### config.mk
export PLATFORM = ihp-sg13g2
export DESIGN_NAME = i281_datamem_uart_dump
export DESIGN_NICKNAME = d
export VERILOG_FILES = /design/src/rtl/i281_dump_pkg.sv /design/src/rtl/i281_uart_tx_byte.sv /design/src/rtl/i281_datamem_uart_dump.sv
export SDC_FILE = /design/constraint.sdc
export NUM_CORES = 1
export LEC_CHECK = 0
export BUFFER_PORTS_ARGS = -buffer_cell sg13g2_buf_2
export CAP_MARGIN = 20
export CORE_MARGIN = 30
export CORE_UTILIZATION = 40
export CTS_CLUSTER_SIZE = 6
export DETAILED_ROUTE_END_ITERATION = 10
export PLACE_DENSITY_LB_ADDON = 0.1
export SYNTH_ARGS = -nofsm -noshare
export SYNTH_HDL_FRONTEND = slang
export SYNTH_SLANG_ARGS = --single-unit
### constraint.sdc
create_clock -name clock -period 2.45 [get_ports clock]
set_clock_uncertainty 0.1 [all_clocks]
set_input_delay 0.3675 -clock clock [delete_from_list [all_inputs] [get_ports clock]]
set_output_delay 0.3675 -clock clock [all_outputs]
set_load 0.005 [all_outputs]
### src/rtl/i281_dump_pkg.sv
// i281_dump_pkg: shared FSM state encoding and UART 8N1 framing constants for the data-memory dump
package i281_dump_pkg;
   typedef enum logic [2:0] {IDLE, START, DATA, STOP, FINISH} state_t;
   localparam logic START_BIT = 1'b0;
   localparam logic STOP_BIT = 1'b1;
   localparam int DATA_BITS = 8;
endpackage

### src/rtl/i281_uart_tx_byte.sv
// i281_uart_tx_byte: emits one 8N1 frame per load pulse; a load during the last stop-bit cycle chains frames with no gap
module i281_uart_tx_byte
   import i281_dump_pkg::*;
#(
   parameter int CLKS_PER_BIT = 434
) (
   input  logic       clock,
   input  logic       reset,
   input  logic       load,
   input  logic [7:0] data,
   output logic       tx,
   output logic       frame_done
);
   localparam int CW = $clog2(CLKS_PER_BIT);
   state_t state, state_nx;
   logic [CW-1:0] baud, baud_nx;
   logic [2:0] bit_cnt, bit_nx;
   logic [7:0] shreg, sh_nx;
   logic wrap;
   assign wrap = baud == CW'(CLKS_PER_BIT - 1);
   assign frame_done = state == STOP && wrap;
   assign tx = state == START ? START_BIT : state == DATA ? shreg[0] : STOP_BIT;
   // frame state, baud/bit counters and shift register
   always_ff @(posedge clock or negedge reset) begin
      if (!reset) begin
         state <= IDLE;
         baud <= '0;
         bit_cnt <= '0;
         shreg <= '0;
      end else begin
         state <= state_nx;
         baud <= baud_nx;
         bit_cnt <= bit_nx;
         shreg <= sh_nx;
      end
   end
   // bit sequencing: every phase advances on a baud wrap; load has priority to start a new frame
   always_comb begin
      state_nx = state;
      baud_nx = (wrap || state == IDLE) ? '0 : baud + 1'b1;
      bit_nx = bit_cnt;
      sh_nx = shreg;
      case (state)
         START: if (wrap) state_nx = DATA;
         DATA: if (wrap) begin
            sh_nx = shreg >> 1;
            bit_nx = bit_cnt + 1'b1;
            if (bit_cnt == 3'(DATA_BITS - 1)) state_nx = STOP;
         end
         STOP: if (wrap) state_nx = IDLE;
         default: ;
      endcase
      if (load) begin
         state_nx = START;
         baud_nx = '0;
         bit_nx = '0;
         sh_nx = data;
      end
   end
endmodule

### src/rtl/i281_datamem_uart_dump.sv
// i281_datamem_uart_dump: snapshots the i281 data memory and streams it as 8N1 bytes; I281_DUMP_CHECKSUM_EN appends a mod-256 sum byte
module i281_datamem_uart_dump
   import i281_dump_pkg::*;
#(
   parameter int CLKS_PER_BIT = 434,
   parameter int NUM_BYTES = 16
) (
   input  logic         clock,
   input  logic         reset,
   input  logic         start,
   input  logic [127:0] datamem_bus,
   output logic         tx,
   output logic         busy,
   output logic         done,
   output logic [3:0]   byte_idx
);
`ifdef I281_DUMP_CHECKSUM_EN
   localparam logic [4:0] LAST = 5'(NUM_BYTES);
`else
   localparam logic [4:0] LAST = 5'(NUM_BYTES - 1);
`endif
   state_t state, state_nx;
   logic [4:0] idx, idx_nx;
   logic [15:0][7:0] snap, snap_nx;
   logic load, frame_done;
   logic [7:0] load_byte;
   i281_uart_tx_byte #(.CLKS_PER_BIT(CLKS_PER_BIT)) u_frame (
      .clock(clock),
      .reset(reset),
      .load(load),
      .data(load_byte),
      .tx(tx),
      .frame_done(frame_done)
   );
`ifdef I281_DUMP_CHECKSUM_EN
   logic [7:0] csum;
   // modulo-256 sum of the snapshot, stable for the whole dump
   always_comb begin
      csum = '0;
      for (int i = 0; i < NUM_BYTES; i++) csum = csum + snap[i];
   end
`endif
   assign busy = state == DATA;
   assign done = state == FINISH;
   assign byte_idx = idx[3:0];
   // top-level sequencing state, byte index and snapshot
   always_ff @(posedge clock or negedge reset) begin
      if (!reset) begin
         state <= IDLE;
         idx <= '0;
         snap <= '0;
      end else begin
         state <= state_nx;
         idx <= idx_nx;
         snap <= snap_nx;
      end
   end
   // DATA spans the whole byte stream; the per-bit START/DATA/STOP phases live in the frame sub-module
   always_comb begin
      state_nx = state;
      idx_nx = idx;
      snap_nx = snap;
      load = 1'b0;
      case (state)
         IDLE: if (start) begin
            state_nx = DATA;
            idx_nx = '0;
            snap_nx = datamem_bus;
            load = 1'b1;
         end
         DATA: if (frame_done) begin
            if (idx == LAST) begin
               state_nx = FINISH;
               idx_nx = '0;
            end else begin
               idx_nx = idx + 1'b1;
               load = 1'b1;
            end
         end
         default: state_nx = IDLE;
      endcase
      load_byte = snap_nx[idx_nx[3:0]];
`ifdef I281_DUMP_CHECKSUM_EN
      if (idx_nx == 5'(NUM_BYTES)) load_byte = csum;
`endif
   end
endmodule

==> results of run 1 <==
## layer usage
layer	up-vias	track usage [%]	routed length (um)
Metal1	2687	-	-
Metal4	2	0	229
Metal2	2396	15.42	15650
Metal5	-	0	1
Metal3	51	11.29	14060
## registers in the layout, summed over array words and instances (netlist names)
signal / flops
state: 2
u_frame.state: 2
u_frame.bit_cnt: 3
u_frame.baud: 9
u_frame.shreg: 8
idx: 5
snap: 128
## final cells by class
class | count | area, sq um | area share [%]
flip-flops and latches | 157 | 7691 | 46.10
multi-input cells | 381 | 5568 | 33.37
repair buffers | 208 | 1800 | 10.79
clock buffers | 49 | 1504 | 9.015
inverters | 16 | 105.2 | 0.6307
clock inverters | 3 | 16.33 | 0.09787
## worst max-delay path by stage
stage	endpoint	from	slack (ns)
finish	u_frame.shreg[1]	state[2]	0.28
global route	u_frame.shreg[1]	state[2]	0.07
CTS	u_frame.shreg[1]	state[2]	0.26
detailed placement	u_frame.shreg[1]	start	0.06
global placement	u_frame.shreg[1]	start	0.32
floorplan	u_frame.shreg[0]	start	0.70
## logic make-up after synthesis
family,share of synthesized area (%)
buffers and inverters,4.446
AND/OR/NAND/NOR,9.663
multiplexers,25.93
flip-flops,55.43
AO/OA/AOI/OAI,3.176
XOR/XNOR,1.360
## power breakdown
part	internal, uW	total (uW)	switching, uW
clock	1940	2790	851
combinational	147	266	119
sequential	3570	3590	22.4
total	5650	6650	993
## critical path: cells and delay by family, from the launching register on
kind          cells  cell delay [ns]
buf+inv           5             0.79
mux               2             0.43
flops             1             0.19
simple gates      4             0.52
## stage by stage
step           worst slack [ns]  cells  power, uW
3_3_place_gp             0.3183    761       3878
5_1_grt                 0.07368    814       6832
4_1_cts                  0.2567    814       6686
3_5_place_dp            0.05593    762       3883
2_1_floorplan            0.6999    600       3730
6_report                 0.2808    814       6645
## cells in the final DEF, fill, tap and decap left out, drive strengths merged, types with 9 or more instances in the layout
cell	instances
buf	257
nand3	14
nor2	42
a21oi	13
or3	9
mux4	13
nand2b	13
o21ai	25
dfrbpq	157
mux2	171
inv	19
nand2	15
==> summary.txt, run 1 <==
Outcome
  • Status: finished with violations
  • Violated checks: fanout limit

Clock tree
  • Sink Count: 157
  • Clk pin slew, worst setup/hold paths: approximately 0.030 ns
  • H-tree depth: 5
  • CTS resizes: 0
  • Root Driver: buf_8
  • CTS Buf Count: 49
  • Post-CTS Setup Bufs: 0
  • Latest clock arrival within the worst-skew pair: between 0.3 and 0.4 ns
  • Clock tree buffer depth: 3
  • Quantity of hold-fixing buffers added after cts: 0
  • CTS tree: built

Final layout
  • Final instance area: 0.01669 sq mm
  • Nets@finish: around 940
  • Fill cells: 1913
  • P&R area growth vs syn: 20.24%
  • Fin util: 48.49%
  • N_diodes: 0
  • Fraction of layout cells with a size suffix above 1: between 20% and 30%

Global route
  • Vias in the first global route: 5867
  • Total gr overflow: 0
  • Initial antenna violation count: 0
  • GRT Overall Usage: between 6 and 7%
  • Largest net degree at the start of global routing: 17
  • First-pass GRT wire length: ~45000 um

Detailed routing
  • DRC viols: 0
  • TritonRoute pass-1 iters: 4
  • DR iter-0 viols: 166
  • Post-route ant nets: 0
  • Vias: around 5100
  • Vias per inst: between 6 and 7
  • Drt wl/cell: about 37 um
  • Final wirelength: roughly 30000 um

Timing
  • Hold_ws: 0.08351 ns
  • Final setup vio count: 0
  • Slew HR: between 80 and 90%
  • Final Cycle Share: 88.54%
  • Max-slew violations: 0
  • Setup TNS: 0 ns
  • Max-fanout violation count: 1
  • Final hold viol count: 0
  • RSZ-0062 raised after global routing: false
  • FMAX: between 400 and 500 MHz
  • Final min period: about 2.2 ns
  • Actual slew at the worst max-slew pin: 0.3825 ns

Critical path
  • Crit path max-delay cell type: nor2_1
  • Crit path max fanout: 8
  • CP cell instances: nand2b_1 > nor2_1 > buf_2 > buf_8 > buf_2 > buf_4 > buf_1 > mux2_1 > mux4_1 > nor2_1 > nor3_2
  • Worst R2R End: u_frame.shreg[1]
  • FF-to-FF setup slack: approximately 0.28 ns
  • Critical Path AT: between 2 and 2.5 ns
  • Reg2reg path depth: 11
  • CP Data Required Time: ~2.6 ns
  • Crit-path max cell delay: 0.26 ns
  • Worst setup SP type: flop
  • WS Path Type: flop to flop
  • Worst r2r src: state[2]
  • Setup crit end kind: flop

Floorplan
  • Top Ports: approximately 140
  • Die H: ~250 um
  • FP Rows: 49
  • CORE AREA: ~0.034 sq mm
  • Tapcell Cnt: 0
  • Initial Util: 40.33%
  • Die footprint: 0.06064 sq mm
  • Die Width: ~250 um

Yosys
  • Post-Syn Area: about 0.014 sq mm
  • Top-count cell post-synth: mux2_1
  • Count of cell types in the netlist: 37
  • Yosys Warn Count: 1
  • Top-area cell type share of the netlist area: between 50% and 60%
  • Net Count, Synth: between 700 and 800
  • Synth area leader: dfrbpq_1
  • Post-synthesis sequential area ratio: 55.43%
  • Syn Inst Count: 600
  • Synth Area per Inst: ~23 sq um
  • Synth area leaders: dfrbpq_1, mux2_1, mux4_1
  • Primary FF master, synth: dfrbpq_1
  • Most common library cells after synthesis: mux2_1, dfrbpq_1, nor2_1
  • #FFs+latches synth: roughly 160

Placement
  • Routability cong.: ~0.53
  • PortBufs: ~140
  • Placed cell areas: 0.01516 sq mm
  • Detailed Place HPWL: 24040 um

Pwr
  • Power per Cell Area: approximately 400 mW/mm^2
  • Pleak: roughly 1.2 uW
  • Peak supply drop: 5.754 mV

Min path
  • Worst Hold Path Cells: 3
  • Hold EP: state[1]
  • HP Start: start
  • Min-Delay Path Class: primary input to flop

Run
  • Max-cap violations: 0
Note: power is estimated with default switching activity, not from simulation.
==> inputs of run 2 (changes only) <==
==> constraint.sdc (replaced) <==
create_clock -name clock -period 2.45 [get_ports clock]
set_clock_uncertainty 0.1 [all_clocks]
set_input_delay 0.245 -clock clock [delete_from_list [all_inputs] [get_ports clock]]
set_output_delay 0.245 -clock clock [all_outputs]
set_load 0.005 [all_outputs]
==> run 2 against run 1 <==
Effect of this change: register-to-register slack better by 0.02 ns; critical endpoint is now u_frame.shreg[4]; maximum frequency up 0.74%; power rose by 2.2%; worst setup slack better by 0.016 ns; combinational power rose by 50%; the flow still finishes with violations (fanout limit).
==> summary.txt, run 2 (synthesized netlist as in run 1, its figures left out) <==
Run
  • Max-cap violations: 0

Floorplan
  • FP Rows: 49
  • CORE AREA: around 0.034 sq mm
  • Die footprint: slightly above 0.06 sq mm
  • Die Width: between 200 and 250 um
  • Top Ports: 138
  • Initial Util: 40.33%
  • Tapcell Cnt: 0
  • Die H: between 200 and 250 um

Critical path
  • Reg2reg path depth: 10
  • Crit-path leading delay family: simple AND/OR/NAND/NOR gates
  • CP Data Required Time: between 2 and 3 ns
  • Crit path max fanout: 8
  • FF-to-FF setup slack: between 0.2 and 0.3 ns
  • Crit path from: u_frame.baud[1]
  • WS Path Type: flop to flop
  • Crit path max-delay cell type: nor4_2
  • Worst setup SP type: flop
  • Setup crit end kind: flop
  • Crit-path max cell delay: 0.26 ns
  • CP bufs+invs: 2
  • Worst r2r src: u_frame.baud[1]
  • Worst R2R End: u_frame.shreg[4]
  • Critical Path AT: ~2.3 ns
  • CP cell instances: or3_1 > nor4_2 > a21oi_2 > nor2_2 > inv_8 > buf_1 > mux2_1 > nor2_1 > or4_1 > nor3_2

Global route
  • Initial antenna violation count: 0
  • Vias in the first global route: roughly 6500
  • Total gr overflow: 0
  • First-pass GRT wire length: ~48000 um
  • Largest net degree at the start of global routing: 17
  • GRT Overall Usage: 6.954%

Outcome
  • Status: finished with violations
  • Violated checks: fanout limit

Timing
  • Max-slew violations: 0
  • FMAX: between 400 and 500 MHz
  • Final Cycle Share: between 80% and 90%
  • Setup TNS: 0 ns
  • Final hold viol count: 0
  • Final setup vio count: 0
  • Max-fanout violation count: 1
  • Actual slew at the worst max-slew pin: 0.3340 ns
  • Hold_ws: ~0.17 ns
  • Setup WS post-layout: between 0.2 and 0.3 ns
  • Slew HR: 86.68%
  • Final min period: about 2.2 ns
  • RSZ-0062 raised after global routing: false

Placement
  • Placed cell areas: between 0.015 and 0.02 sq mm
  • PortBufs: 137
  • Detailed Place HPWL: between 20000 and 25000 um
  • Routability cong.: around 0.53
  • Pre-CTS setup slack: 0.2837 ns

Final layout
  • N_diodes: 0
  • Final instance area: around 0.019 sq mm
  • Nets@finish: about 1100
  • Largest reg by FF count: snap
  • Fraction of layout cells with a size suffix above 1: a little under a quarter
  • Max reg flops: 128
  • P&R area growth vs syn: 35.71%
  • Most frequent cells in the layout: mux2_1, dfrbpq_1, buf_2
  • Biggest registers after layout: snap (128), u_frame.baud (9), u_frame.shreg (8)
  • Most common cell after layout, fill and taps aside: mux2_1

Clock tree
  • Clock tree buffer depth: 3
  • CTS resizes: 0
  • CTS tree: built
  • Latest clock arrival within the worst-skew pair: between 0.3 and 0.4 ns
  • Quantity of hold-fixing buffers added after cts: between 100 and 150
  • Root Driver: buf_8
  • Clk pin slew, worst setup/hold paths: ~0.030 ns
  • Post-CTS Setup Bufs: 0
  • Sink Count: around 160
  • H-tree depth: 5
  • CTS Buf Count: just under 50

Detailed routing
  • Post-route ant nets: 0
  • DRC viols: 0
  • DR iter-0 viols: approximately 230
  • Vias per inst: around 6.0
  • Vias: between 5000 and 6000
  • Final wirelength: around 32000 um
  • TritonRoute pass-1 iters: 4
  • Drt wl/cell: 33.69 um

Min path
  • Min-Delay Path Class: flop to flop
  • Hold EP: state[1]
  • Worst Hold Path Cells: 1
  • HP Start: state[2]

Pwr
  • Power per Cell Area: roughly 360 mW/mm^2
  • Pleak: around 1.1 uW
  • Peak supply drop: approximately 4.4 mV
==> run 2: cell types whose count changed in the layout (fill, tap and decap cells not counted), sizes merged <==
cell	delta
dlygate4sd3	+130
==> run 2: report_power, final <==
group	total, uW	internal [uW]	switching, uW
sequential	3590	3570	23.5
clock	2800	1940	862
combinational	400	259	141
==> run 2: worst max-delay path by stage <==
stage                             endpoint  cells past startpoint
after global placement    u_frame.shreg[1]                     10
after CTS                 u_frame.shreg[4]                     10
after global routing      u_frame.shreg[1]                     10
final                     u_frame.shreg[4]                     10
after floorplan           u_frame.shreg[7]                     12
after detailed placement  u_frame.shreg[4]                     10
==> run 2: final cells by class <==
type                       instances  area, sq um
clock buffer                      49         1504
clock inverter                     3        16.33
fill                            1751        15570
inverter                          16        105.2
multi-input combinational        381         5568
sequential                       157         7691
timing repair buffer             338         3946
==> run 2: metal layers <==
metal | up-vias | wire [um] | track usage, %
Metal5 | - | 1 | 0
Metal3 | 70 | 14340 | 11.50
Metal4 | 2 | 420 | 0.06372
Metal1 | 2947 | - | -
Metal2 | 2645 | 17040 | 16.79
==> run 2: metrics by stage <==
step / util, % / power, uW / cells
floorplan: - / 3730 / 600
global route: 54.73 / 6989 / 944
global placement: 44.14 / 3883 / 762
finish: 54.73 / 6791 / 944
CTS: 54.69 / 6823 / 943
detailed placement: 44.14 / 3887 / 762
==> inputs of run 3 (changes only) <==
==> constraint.sdc (replaced) <==
create_clock -name clock -period 2.7 [get_ports clock]
set_clock_uncertainty 0.1 [all_clocks]
set_input_delay 0.27 -clock clock [delete_from_list [all_inputs] [get_ports clock]]
set_output_delay 0.27 -clock clock [all_outputs]
set_load 0.005 [all_outputs]
==> run 3 against run 2 <==
Effect of this change: the run still ends with fanout limit unresolved; worst setup slack improved by 0.12 ns; power decreased by 10%; critical path depth is 2 higher; combinational power fell by 18%; die area stayed put; cell count is 3.8% lower; clock-buffer cell count unchanged; critical endpoint is now u_frame.shreg[1]; largest power group unchanged.
==> summary.txt, run 3 (synthesized netlist as in run 1, its figures left out) <==
Clock tree
  • CTS Buf Count: 49
  • H-tree depth: 5
  • Latest clock arrival within the worst-skew pair: ~0.37 ns
  • CTS resizes: 0
  • CTS tree: built
  • Root Driver: buf_8
  • Clk pin slew, worst setup/hold paths: around 0.030 ns
  • Clock tree buffer depth: 3
  • Sink Count: between 150 and 200

Final layout
  • Fill cells: roughly 1800
  • Fin util: 53.06%
  • Max reg flops: 128
  • Largest reg by FF count: snap
  • Total area of multi-input combinational cells: 0.005568 sq mm
  • Final instance area: 0.01825 sq mm
  • Most common cell after layout, fill and taps aside: mux2_1
  • Fraction of layout cells with a size suffix above 1: approximately 23%
  • Seq. cell area: just under 0.008 sq mm
  • P&R area growth vs syn: 31.55%
  • N_diodes: 0
  • Nets@finish: ~1000
  • Biggest registers after layout: snap (128), u_frame.baud (9), u_frame.shreg (8)
  • Most frequent cells in the layout: mux2_1, dfrbpq_1, buf_2

Placement
  • Detailed Place HPWL: between 20000 and 25000 um
  • Placed cell areas: between 0.015 and 0.02 sq mm
  • Pre-CTS setup slack: between 0.3 and 0.4 ns
  • PortBufs: roughly 140
  • Routability cong.: 0.5313

Pwr
  • Total Power: just over 6000 uW
  • Pleak: 1.168 uW
  • Power per Cell Area: 335.0 mW/mm^2
  • Peak supply drop: just under 5 mV

Detailed routing
  • DR iter-0 viols: between 200 and 250
  • Metal3 WL post-DR: around 14000 um
  • TritonRoute pass-1 iters: 4
  • Metal4 WL: about 340 um
  • Drt wl/cell: 33.66 um
  • DRC viols: 0
  • Post-route ant nets: 0
  • WL Metal2: approximately 16000 um
  • Vias per inst: 5.978
  • Final wirelength: 30560 um
  • Vias: 5428

Min path
  • Min-Delay Path Class: primary input to flop

Floorplan
  • CORE AREA: around 0.034 sq mm
  • Initial Util: approximately 40%
  • Die H: around 250 um
  • Tapcell Cnt: 0
  • Top Ports: around 140
  • Die Width: 246.3 um
  • Die footprint: ~0.061 sq mm
  • FP Rows: just under 50

Timing
  • Setup TNS: 0 ns
  • RSZ-0062 raised after global routing: false
  • FMAX: approximately 440 MHz
  • Final hold viol count: 0
  • Slew HR: 82.67%
  • Final setup vio count: 0
  • Max-slew violations: 0
  • Max-fanout violation count: 1
  • Actual slew at the worst max-slew pin: approximately 0.43 ns
  • Final Cycle Share: around 84%
  • Setup WS post-layout: about 0.42 ns
  • Final min period: ~2.3 ns

Global route
  • Vias in the first global route: roughly 6200
  • First-pass GRT wire length: between 40000 and 50000 um
  • Largest net degree at the start of global routing: 17
  • GRT Overall Usage: between 6 and 7%
  • Initial antenna violation count: 0
  • Total gr overflow: 0

Run
  • Max-cap violations: 0

Critical path
  • Crit path max fanout: 8
  • CP Data Required Time: 2.84 ns
  • Critical Path AT: 2.42 ns
  • WS Path Type: primary input to flop
  • Worst setup SP type: primary input
  • Setup crit end kind: flop

Outcome
  • Violated checks: fanout limit
  • Status: finished with violations
run 3: per-stage QoR:
step,instances,hold WS [ns]
finish,908,0.01550
global route,908,0.0005118
CTS,899,0.0003373
detailed placement,755,0.1707
global placement,755,0.1546
floorplan,600,0.1428
run 3: final timing paths:
check	start	to	slack [ns]	cells past startpoint
worst max-delay path	start	u_frame.shreg[1]	0.42	12
worst min-delay path	datamem_bus[29]	snap[29]	0.02	2
worst max register to register	state[2]	u_frame.shreg[1]	0.53	10
worst min register to register	state[2]	state[1]	0.17	1
max in group asynchronous	reset	snap[17]	1.66	4
min in group asynchronous	reset	u_frame.bit_cnt[2]	0.06	1
run 3: layer usage:
metal	vias to the layer above	share of wire, %	global-route usage, %
Metal3	42	46	11.21
Metal1	2874	-	-
Metal5	-	0	0
Metal4	0	1.1	0
Metal2	2512	53	15.95
run 3: final cells by class:
type	instances	share of cell area [%]
Clock buffer	49	8.240
Clock inverter	3	0.08945
Inverter	16	0.5765
Multi-Input combinational cell	381	30.50
Sequential cell	157	42.13
Timing Repair Buffer	302	18.46
run 3: critical path, cell delays in order:
cell,delay [ns]
dlygate4sd3_1,0.35
buf_2,0.08
nand2b_1,0.09
nor2_1,0.36
buf_1,0.27
buf_2,0.20
buf_2,0.18
mux2_1,0.14
mux2_1,0.11
nor2_1,0.04
or4_1,0.23
nor3_2,0.10
run 3: what timing repair did:
item	in CTS	in global routing
setup buffers	0	0
hold endpoints to repair	92	9
hold buffers	92	9
setup endpoints to repair	0	0
run 3: power breakdown:
part           internal, uW  switching, uW
logic                   211            119
clock network          1760            768
registers              3240           20.5
total                  5210            908
